### config.mk
export PLATFORM = ihp-sg13g2
export DESIGN_NAME = uart_tx_fifo
export DESIGN_NICKNAME = d
export VERILOG_FILES = /design/src/rtl/uart_pkg.sv /design/src/rtl/uart_fifo_mem.sv /design/src/rtl/uart_tx_fifo.sv
export SDC_FILE = /design/constraint.sdc
export NUM_CORES = 1
export LEC_CHECK = 0
export BUFFER_PORTS_ARGS = -buffer_cell sg13g2_buf_4
export CORE_ASPECT_RATIO = 1.1
export CORE_MARGIN = 20
export CORE_UTILIZATION = 60
export DETAILED_ROUTE_END_ITERATION = 7
export GPL_ROUTABILITY_DRIVEN = 0
export PLACE_DENSITY = 0.85
export SLEW_MARGIN = 20
export SYNTH_ARGS = -nofsm -noshare
export SYNTH_HDL_FRONTEND = slang
export SYNTH_HIERARCHICAL = 1
export SYNTH_SLANG_ARGS = --single-unit
### constraint.sdc
create_clock -name clk -period 2 [get_ports clk]
set_input_delay 0.2 -clock clk [delete_from_list [all_inputs] [get_ports clk]]
set_output_delay 0.2 -clock clk [all_outputs]
set_load 0.01 [all_outputs]
### src/rtl/uart_pkg.sv
// rtl/uart_pkg.sv - shared UART constants and transmit-buffer FSM state type
package uart_pkg;

    localparam int UART_DATA_W    = 8;
    localparam int UART_TXF_DEPTH = 16;

    typedef enum logic [1:0] {
        IDLE  = 2'd0,
        START = 2'd1,
        WAIT  = 2'd2
    } uart_txf_state_t;

endpackage

### src/rtl/uart_fifo_mem.sv
// rtl/uart_fifo_mem.sv - circular byte FIFO with count and full/empty flags
module uart_fifo_mem
    import uart_pkg::*;
#(
    parameter  int DEPTH = UART_TXF_DEPTH,
    localparam int AW    = $clog2(DEPTH)
) (
    input  logic                   clk,
    input  logic                   rst,
    input  logic                   i_push,
    input  logic [UART_DATA_W-1:0] i_push_data,
    input  logic                   i_pop,
    output logic [UART_DATA_W-1:0] o_rd_data,
    output logic                   o_full,
    output logic                   o_empty,
    output logic [AW:0]            o_count
);

    localparam logic [AW-1:0] PTR_ONE  = 1;
    localparam logic [AW:0]   CNT_ONE  = 1;
    localparam logic [AW:0]   CNT_FULL = (AW+1)'(DEPTH);

    logic [UART_DATA_W-1:0] r_mem [DEPTH];
    logic [AW-1:0]          r_wr_ptr;
    logic [AW-1:0]          r_rd_ptr;
    logic [AW:0]            r_count;
    logic                   w_do_push;
    logic                   w_do_pop;

    // Both guards use the pre-edge count, so a full push is dropped even if a pop lands on the same edge.
    assign w_do_push = i_push && !o_full;
    assign w_do_pop  = i_pop && !o_empty;

    always_ff @(posedge clk) begin
        if (rst) begin
            r_wr_ptr <= '0;
            r_rd_ptr <= '0;
            r_count  <= '0;
        end else begin
            if (w_do_push) r_wr_ptr <= r_wr_ptr + PTR_ONE;
            if (w_do_pop)  r_rd_ptr <= r_rd_ptr + PTR_ONE;
            case ({w_do_push, w_do_pop})
                2'b10:   r_count <= r_count + CNT_ONE;
                2'b01:   r_count <= r_count - CNT_ONE;
                default: r_count <= r_count;
            endcase
        end
    end

    always_ff @(posedge clk) begin
        if (w_do_push) r_mem[r_wr_ptr] <= i_push_data;
    end

    assign o_rd_data = r_mem[r_rd_ptr];
    assign o_full    = (r_count == CNT_FULL);
    assign o_empty   = (r_count == '0);
    assign o_count   = r_count;

endmodule

### src/rtl/uart_tx_fifo.sv
// rtl/uart_tx_fifo.sv - transmit byte buffer feeding the UART transmitter handshake
// Optional level/half outputs are enabled by defining UART_TXF_LEVEL_EN.
module uart_tx_fifo
    import uart_pkg::*;
#(
    parameter  int DEPTH = UART_TXF_DEPTH,
    localparam int AW    = $clog2(DEPTH)
) (
    input  logic                   clk,
    input  logic                   rst,
    input  logic [UART_DATA_W-1:0] wr_data,
    input  logic                   wr_en,
    output logic                   full,
    output logic                   empty,
    output logic                   busy,
    output logic                   overflow,
    output logic [UART_DATA_W-1:0] tx_din,
    output logic                   tx_enable,
    input  logic                   tx_done
`ifdef UART_TXF_LEVEL_EN
    ,
    output logic [AW:0]            level,
    output logic                   half
`endif
);

    uart_txf_state_t        r_state;
    logic [UART_DATA_W-1:0] r_tx_din;
    logic                   r_tx_enable;
    logic                   r_overflow;
    logic [UART_DATA_W-1:0] w_rd_data;
    logic                   w_full;
    logic                   w_empty;
    logic                   w_pop;

    assign w_pop = (r_state == IDLE) && !w_empty;

`ifdef UART_TXF_LEVEL_EN
    localparam logic [AW:0] CNT_HALF = (AW+1)'(DEPTH / 2);
    logic [AW:0] w_count;

    assign level = w_count;
    assign half  = (w_count >= CNT_HALF);
`endif

    uart_fifo_mem #(
        .DEPTH       (DEPTH)
    ) u_mem (
        .clk         (clk),
        .rst         (rst),
        .i_push      (wr_en),
        .i_push_data (wr_data),
        .i_pop       (w_pop),
        .o_rd_data   (w_rd_data),
        .o_full      (w_full),
        .o_empty     (w_empty),
`ifdef UART_TXF_LEVEL_EN
        .o_count     (w_count)
`else
        .o_count     ()
`endif
    );

    always_ff @(posedge clk) begin
        if (rst) begin
            r_state     <= IDLE;
            r_tx_din    <= '0;
            r_tx_enable <= 1'b0;
            r_overflow  <= 1'b0;
        end else begin
            if (wr_en && w_full) r_overflow <= 1'b1;
            case (r_state)
                IDLE: begin
                    if (!w_empty) begin
                        r_tx_din    <= w_rd_data;
                        r_tx_enable <= 1'b1;
                        r_state     <= START;
                    end
                end
                START: begin
                    r_tx_enable <= 1'b0;
                    r_state     <= WAIT;
                end
                WAIT: begin
                    if (tx_done) r_state <= IDLE;
                end
                default: begin
                    r_tx_enable <= 1'b0;
                    r_state     <= IDLE;
                end
            endcase
        end
    end

    assign full      = w_full;
    assign empty     = w_empty;
    assign busy      = (r_state != IDLE);
    assign overflow  = r_overflow;
    assign tx_din    = r_tx_din;
    assign tx_enable = r_tx_enable;

endmodule

==> results of run 1 <==
power breakdown:
group          internal [mW]  total [mW]  switching (mW)
combinational          0.436       0.837           0.400
sequential              4.66        4.77           0.117
clock                   2.37        3.40            1.03
total                   7.47        9.01            1.55
metrics by stage:
step	instance area [um^2]	utilization, %	setup WS (ns)	cells	hold WS (ns)
3_3_place_gp	14650	67.76	0.2872	699	0.2798
6_report	16260	75.17	0.1887	756	0.04255
3_5_place_dp	14650	67.76	0.2403	699	0.2794
4_1_cts	16190	74.87	0.2181	752	0.005851
5_1_grt	16260	75.17	0.07494	756	0.03515
2_1_floorplan	14680	-	0.3299	692	0.2499
logic make-up after synthesis:
logic type	Yosys count	synth area share, %
buffers and inverters	65	5.594
other	2	0.1071
AO/OA/AOI/OAI	49	4.050
XOR/XNOR	4	0.4283
multiplexers	165	26.81
flip-flops	157	56.73
AND/OR/NAND/NOR	95	6.277
metal layers:
metal	wire length (um)	global-route usage [%]
Metal5	15	0
Metal3	9431	12.67
Metal4	558	0.06203
Metal2	11720	21.05
flip-flops by register name (all words and copies together) (netlist names), named ones only:
register,flops
u_mem/o_count,5
r_state,2
tx_din,8
u_mem/r_wr_ptr,4
u_mem/r_rd_ptr,4
u_mem/r_mem,128
tx_enable,1
overflow,1
worst max-delay path, delay by kind of cell (launching register included):
kind | cells | cell delay [ns]
compound gates | 1 | 0.14
simple gates | 5 | 1.00
flops | 1 | 0.24
buf+inv | 2 | 0.17
xor+xnor | 1 | 0.12
repair_timing:
| item | 4_1_cts | 5_1_grt |
|---|---|---|
| gates resized for setup | 0 | 0 |
| endpoints found under the hold margin | 5 | 9 |
| hold buffers | 1 | 4 |
synthesized netlist by cell type (3+ instances only):
| cell | n |
|---|---|
| nand4_1 | 9 |
| nand2_1 | 25 |
| buf_8 | 7 |
| mux4_1 | 32 |
| xnor2_1 | 3 |
| nor2b_1 | 7 |
| inv_1 | 7 |
| nor2_1 | 19 |
| a21oi_1 | 11 |
| o21ai_1 | 6 |
| dfrbpq_1 | 157 |
| and2_1 | 3 |
| mux2_1 | 132 |
| nand3_1 | 9 |
| nand2_2 | 8 |
| buf_1 | 30 |
| a21oi_2 | 10 |
| a22oi_1 | 18 |
| buf_2 | 9 |
| nor3_1 | 3 |
| buf_4 | 9 |
cell usage in the layout (no fill, tap or decap), types with 5 or more instances in the layout:
master / instances
dfrbpq_1: 157
tiehi: 157
mux2_1: 132
buf_8: 33
buf_1: 32
mux4_1: 32
nand2_1: 25
buf_4: 25
nor2_1: 19
a22oi_1: 18
buf_16: 16
a21oi_1: 11
a21oi_2: 10
inv_1: 10
nand3_1: 9
nand4_1: 9
nand2_2: 8
nor2b_1: 7
buf_2: 7
o21ai_1: 6
dlygate4sd3_1: 5
layout make-up:
| class | instances | area (um^2) |
|---|---|---|
| sequential | 157 | 7691 |
| multi-input combinational | 313 | 5093 |
| clock buffer | 49 | 1504 |
| fill | 809 | 5371 |
| inverter | 8 | 72.58 |
| tie | 157 | 1139 |
| clock inverter | 3 | 16.33 |
| timing repair buffer | 69 | 740.3 |
worst max path at each step:
| stage | from | end | cells after the start |
|---|---|---|---|
| finish | u_mem/o_count[0] | u_mem/o_count[3] | 9 |
| global route | u_mem/o_count[0] | u_mem/o_count[3] | 9 |
| CTS | u_mem/o_count[0] | u_mem/o_count[3] | 9 |
| detailed placement | u_mem/o_count[0] | u_mem/o_count[3] | 9 |
| global placement | u_mem/o_count[0] | u_mem/o_count[3] | 9 |
| floorplan | u_mem/o_count[0] | u_mem/o_count[3] | 12 |
==> metrics.txt, run 1 <==
routed wire length roughly 22 mm; violated checks max-fanout violations; FMAX 552.1 MHz; DRC viols 0; Core Region 21630 um^2; Power Dens Cells 554.4 nW/um^2; clock buffer depth 3; Syn Area/Cell 25.25 um^2; largest net degree at the start of global routing 17; worst hold start wr_data[0]; min-delay worst type primary input to flip-flop; share of cells above drive strength 1 13.76%; Final period util 90.56%; critical path startpoint category flip-flop; Initial Util 62.68%; DR iter-0 viols 252; synthesized area 13560 um^2; Fin Setup TNS 0 ns; Clk Latency, worst-skew pair approximately 0.37 ns; num ports 25; Pleak 464.5 nW; Worst VDD drop 4047 uV; top cell type's share of synthesized area 56.73%; r2r worst-path depth 9; min Tclk post-route 1.811 ns; DPL Wire Length 15.29 mm; FP Rows 40; die width 183.3 um; Worst Max-Slew Pin Slew slightly above 0.9 ns; first-pass GRT wire length between 30 and 40 mm; Worst path max stage delay ~0.32 ns; required time of the critical path between 2 and 2.5 ns; clock transition at the registers of the reported paths 0.03 ns; Most used DFF post-synth dfrbpq_1; post-synthesis cell count around 540; height of the die around 200 um; RR Endpoint u_mem/o_count[3]; status complete, but fails checks; Num CTS Buffers between 40 and 50; max_slew headroom between 60% and 70%; Slew Viols, Final 0; Finish-stage setup viols 0; Critical Path Sink Type flip-flop; max-fanout violation count 1; largest cells by area after synthesis dfrbpq_1, mux2_1, mux4_1; end of the worst hold path u_mem/r_mem[2][0]; number of vias per cell a little over 6; Critical Path Fanout Max 8; via count about 4600; Distinct cells, synth 38; die area about 36000 um^2; initial antenna violation count 0; # port buffers 24; root buffer cell buf_8; crit path DAT 2.03 ns; TritonCTS clock tree built; RSZ-0062 raised after global routing false; Layout Skew 0.01867 ns; RR Startpoint u_mem/o_count[0]; H-tree depth 5; Ant. Diodes 0; Final Power 9.013 mW; NumNets Final about 770; Post-DRT Antenna Nets 0; DR pass1 iterations 4; post-synthesis sequential area ratio between 50 and 60%; CTS Sinks approximately 160; vias in the first global route 4956; WL per Instance 28.74 um; Synth area leader dfrbpq_1; Tot GR Track Use 8.203%; crit-path cells or4_1 > nor2_1 > or3_1 > inv_16 > buf_2 > nor2b_1 > nand2_1 > xor2_1 > a221oi_1; Hold Fails Final Rpt 0; total global routing overflow 0; tap cells 0; Max Cap Viol 0; Post CTS Setup Buffer Count 0; Synth Register Bits ~160; reg2reg setup slack ~0.19 ns; WHS Path Cells 2; Layout area overhead 19.91%; Synth Warn # 4; crit path kind flip-flop to flip-flop; Worst path slowest cell or4_1
No activity file was read; power rests on OpenSTA's default activity.
==> run 2, diff against run 1 <==
- CORE_UTILIZATION: 60 -> 55
- PLACE_DENSITY: 0.85 -> 0.79
==> run 2 against run 1 <==
  * The run still ends with max-fanout violations unresolved
  * First-iteration DRC count grew 2.8%
  * Power barely moved
  * Clock skew is 0.014 ns lower
  * Sequential share of layout area rose by 0.11 points
  * Global-route usage is 0.53 points lower
  * Final area fell by 0.22%
  * Non-clock buffer count shrank 3
  * Worst setup slack improved by 0.077 ns
  * Critical path depth fell by 1
  * Clock power barely moved
  * Critical path type unchanged
  * Critical endpoint unchanged
  * Largest cell class unchanged
==> metrics.txt, run 2 (same netlist as run 1, synthesis figures left out) <==
max reg flops 128 (unchanged); TritonCTS clock tree built; Num CTS Buffers 49 (unchanged); min Tclk post-route 1.735 ns (-0.07658 ns); Slew Viols, Final 0 (unchanged); number of vias per cell 5.995 (-2.0%); die width 189.7 um (+3.5%); first-pass GRT wire length 33.82 mm (-0.70%); violated checks max-fanout violations; Layout Skew 0.005034 ns (-0.01364 ns); clock transition at the registers of the reported paths 0.02 ns (about the same); Post-DRT Antenna Nets 0 (unchanged); Pleak 585.7 nW (+26%); DR pass1 iterations 5 (+1); Initial Util 57.20% (-5.5 points); WHS Path Cells 2 (unchanged); reg2reg setup slack 0.27 ns (+0.08 ns); Critical Path Fanout Max 8 (unchanged); Hold Fails Final Rpt 0 (unchanged); fin cells 753 (-0.40%); Worst VDD drop 8483 uV (+110%); Layout area overhead 19.65%; crit path DAT 1.96 ns (-0.07 ns); Clk Latency, worst-skew pair 0.37 ns (about the same); DR iter-0 viols 259 (+2.8%); critical path startpoint category flip-flop; FP Rows 42 (+5.0%); FF+latch area 7691 um^2 (unchanged); height of the die 204.7 um (+3.5%); tap cells 0 (unchanged); Worst Max-Slew Pin Slew 0.8075 ns (-0.1006 ns); most frequent cells in the layout dfrbpq_1, tiehi, mux2_1; Final period util 86.74% (-3.8 points); H-tree depth 5 (unchanged); Core Region 23700 um^2 (+9.6%); r2r worst-path depth 8 (-1); CTS Sinks 157 (unchanged); required time of the critical path 2.22 ns (about the same); Ant. Diodes 0 (unchanged); via count 4514 (-2.4%); total global routing overflow 0 (unchanged); initial antenna violation count 0 (unchanged); area of the multi-input gates 5093 um^2 (unchanged); Power Dens Cells 555.4 nW/um^2 (+0.19%); end of the worst hold path u_mem/r_mem[0][5]; Fin Setup TNS 0 ns (unchanged); status complete, but fails checks; die area 38820 um^2 (+7.1%); Tot GR Track Use 7.677% (-0.53 points); share of cells above drive strength 1 13.28% (-0.48 points); DPL Wire Length 15.29 mm (unchanged); RR Endpoint u_mem/o_count[3]; NumNets Final 764 (-0.39%); max_slew headroom 67.80% (+4.0 points); RSZ-0062 raised after global routing false; clock buffer depth 3 (unchanged); FMAX 576.5 MHz (+4.4%); Max Cap Viol 0 (unchanged); vias in the first global route 4882 (-1.5%); worst hold start wr_data[5]; min-delay worst type primary input to flip-flop; Critical Path Sink Type flip-flop; max-fanout violation count 1 (unchanged); RR Startpoint u_mem/o_count[0]; routed wire length 21.82 mm (+0.45%); DRC viols 0 (unchanged); fill count 1025 (+27%); root buffer cell buf_8; largest net degree at the start of global routing 17 (unchanged); crit path kind flip-flop to flip-flop; Reg with most FFs u_mem/r_mem; Finish-stage setup viols 0 (unchanged); placed insts 700 (+0.14%); # port buffers 24 (unchanged); WL per Instance 28.98 um (+0.85%); num ports 25 (unchanged)
[run 2: cell count changes in the layout (fill, tap and decap cells not counted)]
cell	before	now
buf_8	33	35
buf_1	32	37
dlygate4sd3_1	5	1
buf_2	7	1
[run 2: what timing repair did]
action,4_1_cts,5_1_grt
setup buffers,0,0
endpoints found under the hold margin,1,0
resized for setup,0,0
hold buffers,1,0
[run 2: area by class of cell]
| type | instances | area share (%) |
|---|---|---|
| inverters | 8 | 0.4474 |
| flip-flops and latches | 157 | 47.42 |
| multi-input cells | 313 | 31.40 |
| clock inverters | 3 | 0.1007 |
| tie cells | 157 | 7.025 |
| clock buffers | 49 | 9.273 |
| repair buffers | 66 | 4.340 |
[run 2: power by group]
| part | internal (mW) | total [mW] | switching (mW) |
|---|---|---|---|
| Sequential | 4.66 | 4.77 | 0.113 |
| Clock | 2.37 | 3.42 | 1.05 |
| Combinational | 0.429 | 0.818 | 0.388 |
| Total | 7.46 | 9.01 | 1.55 |
[run 2: worst max path at each step]
stage | to | startpoint | slack, ns | cells past startpoint
global placement | u_mem/o_count[3] | u_mem/o_count[0] | 0.37 | 8
floorplan | u_mem/o_count[3] | u_mem/o_count[0] | 0.33 | 12
finish | u_mem/o_count[3] | u_mem/o_count[0] | 0.27 | 8
detailed placement | u_mem/o_count[3] | u_mem/o_count[0] | 0.23 | 8
CTS | u_mem/o_count[3] | u_mem/o_count[0] | 0.25 | 8
global route | u_mem/o_count[3] | u_mem/o_count[0] | 0.12 | 8
[run 2: worst max-delay path, stage by stage, from the launching register on]
cell      delay, ns
dfrbpq_1       0.24
or4_1          0.32
nor2_1         0.15
or3_1          0.26
inv_16         0.06
nor2b_1        0.18
nand2_1        0.12
xor2_1         0.12
a221oi_1       0.16
[run 2: stage by stage]
| step | setup slack [ns] | hold slack (ns) | total power [mW] | util [%] | cell area [um^2] |
|---|---|---|---|---|---|
| detailed placement | 0.2348 | 0.2918 | 5.619 | 61.96 | 14680 |
| global route | 0.1190 | 0.007927 | 9.285 | 68.44 | 16220 |
| floorplan | 0.3299 | 0.2499 | 5.418 | - | 14680 |
| finish | 0.2653 | 0.02718 | 9.010 | 68.44 | 16220 |
| CTS | 0.2513 | 0.01006 | 9.047 | 68.44 | 16220 |
| global placement | 0.3743 | 0.2785 | 5.586 | 61.96 | 14680 |
[run 2: routing by layer]
metal | routed length [um] | up-vias | GRT usage, % | share of wire, %
Metal4 | 577 | 0 | 0.06905 | 2.6
Metal3 | 9475 | 77 | 12.08 | 43
Metal1 | - | 2374 | - | -
Metal5 | 0 | - | 0 | 0
Metal2 | 11770 | 2063 | 19.42 | 54
==> run 3, diff against run 2 <==
- clock period: 2 -> 1.8 ns (I/O delays scaled with it)
==> run 3 against run 2 <==
  * The flow still finishes with violations (max-fanout violations)
  * Die area did not move
  * Sequential share of layout area is 0.16 points lower
  * Worst setup slack worse by 0.13 ns
  * Cell count grew 0.66%
  * Core utilization grew 0.23 points
  * Highest routed layer is now Metal5
  * Maximum frequency is 4.2% higher
==> metrics.txt, run 3 (same netlist as run 1, synthesis figures left out) <==
most frequent cells in the layout dfrbpq_1, tiehi, mux2_1; RR Endpoint u_mem/r_mem[15][4]; tap cells 0 (unchanged); die width 189.7 um (unchanged); DR iter-0 viols 226 (-13%); Post CTS Setup Buffer Count 0 (unchanged); status complete, but fails checks; die area 38820 um^2 (unchanged); crit-path cells or4_1 > o21ai_1 > nor2_1 > mux2_1; placed insts 700 (unchanged); Post-DRT Antenna Nets 0 (unchanged); Power Dens Cells 615.3 nW/um^2 (+11%); Ant. Diodes 0 (unchanged); Slew Viols, Final 0 (unchanged); Worst path max stage delay 0.59 ns (+0.27 ns); H-tree depth 5 (unchanged); clock buffer depth 3 (unchanged); DR pass1 iterations 4 (-1); clock transition at the registers of the reported paths 0.03 ns (about the same); Final period util 92.48% (+5.7 points); total global routing overflow 0 (unchanged); height of the die 204.7 um (unchanged); vias in the first global route 4887 (+0.10%); RR Startpoint u_mem/o_count[2]; root buffer cell buf_8; max reg flops 128 (unchanged); Pleak 592.4 nW (+1.2%); TritonCTS clock tree built; FMAX 600.7 MHz (+4.2%); Worst path slowest cell nor2_1; violated checks max-fanout violations; Num CTS Buffers 49 (unchanged); worst hold start wr_data[2]; share of cells above drive strength 1 13.59% (+0.31 points); Core Region 23700 um^2 (unchanged); Clk Latency, worst-skew pair 0.37 ns (about the same); critical path startpoint category flip-flop; required time of the critical path 2.04 ns (-0.18 ns); Finish-stage setup viols 0 (unchanged); Max Cap Viol 0 (unchanged); max_slew headroom 67.87% (+0.070 points); CTS Sinks 157 (unchanged); first-pass GRT wire length 34.34 mm (+1.5%); end of the worst hold path u_mem/r_mem[5][2]; crit path kind flip-flop to flip-flop; reg2reg setup slack 0.14 ns (-0.13 ns); DPL Wire Length 15.70 mm (+2.7%); # port buffers 24 (unchanged); FP Rows 42 (unchanged); NumNets Final 769 (+0.65%); Tot GR Track Use 7.833% (+0.16 points); Fin Setup TNS 0 ns (unchanged); max-fanout violation count 1 (unchanged); WL per Instance 29.10 um (+0.40%); DRC viols 0 (unchanged); min-delay worst type primary input to flip-flop; Worst VDD drop 7858 uV (-7.4%); initial antenna violation count 0 (unchanged); Reg with most FFs u_mem/r_mem; Layout Skew 0.005226 ns (+0.0001926 ns); min Tclk post-route 1.665 ns (-0.07009 ns); Critical Path Sink Type flip-flop; via count 4484 (-0.66%); Critical Path Fanout Max 8 (unchanged); Layout area overhead 20.05%; Initial Util 57.20% (unchanged); fin cells 758 (+0.66%); routed wire length 22.06 mm (+1.1%); Hold Fails Final Rpt 0 (unchanged); RSZ-0062 raised after global routing false; Worst Max-Slew Pin Slew 0.8057 ns (-0.001762 ns); number of vias per cell 5.916 (-1.3%); largest net degree at the start of global routing 17 (unchanged); num ports 25 (unchanged); r2r worst-path depth 4 (-4); crit path DAT 1.91 ns (-0.05 ns); WHS Path Cells 2 (unchanged)
run 3: final cells by class:
class	instances	area, um^2
sequential	157	7691
fill	983	7425
inverter	8	72.58
clock buffer	49	1504
tie	157	1139
clock inverter	3	16.33
timing repair buffer	71	753.0
multi-input combinational	313	5098
run 3: timing repair:
| item | CTS | global route |
|---|---|---|
| endpoints found under the setup margin | 0 | 2 |
| endpoints found under the hold margin | 8 | 1 |
| gates resized for setup | 0 | 2 |
| hold buffers | 5 | 1 |
run 3: per-layer routing:
layer	GRT usage (%)	share of wire, %	vias up	wire, um
Metal1	-	-	2387	-
Metal2	20.30	56	2027	12410
Metal5	0	0.054	-	12
Metal3	11.98	42	66	9294
Metal4	0.02302	1.5	4	337
run 3: critical path: cells and delay by family (launching register included):
kind	cells	cell delay, ns
compound gates	1	0.16
flops	1	0.27
mux	1	0.29
simple gates	2	0.81
run 3: metrics by stage:
step	total power, mW	hold slack, ns	setup slack (ns)	cell area [um^2]	utilization, %
final	10.01	0.02218	0.1354	16280	68.67
after detailed placement	6.256	0.2933	0.03884	14650	61.82
after global placement	6.208	0.2783	0.1346	14650	61.82
after global routing	10.32	0.0001122	0.005767	16280	68.67
after CTS	10.05	0.002042	0.03397	16250	68.58
after floorplan	6.020	0.2299	0.1299	14680	-
run 3: where the power goes:
| group | switching [mW] | internal (mW) |
|---|---|---|
| registers | 0.135 | 5.18 |
| logic | 0.438 | 0.484 |
| clock network | 1.14 | 2.64 |
| total | 1.72 | 8.30 |
run 3: worst max path at each step:
stage,startpoint,to,depth (start not counted)
after floorplan,u_mem/o_count[0],u_mem/o_count[3],12
after global placement,u_mem/o_count[0],u_mem/o_count[3],8
after CTS,u_mem/o_count[0],u_mem/o_count[3],8
after global routing,u_mem/o_count[0],u_mem/o_count[3],8
after detailed placement,u_mem/o_count[0],u_mem/o_count[3],8
final,u_mem/o_count[2],u_mem/r_mem[15][4],4
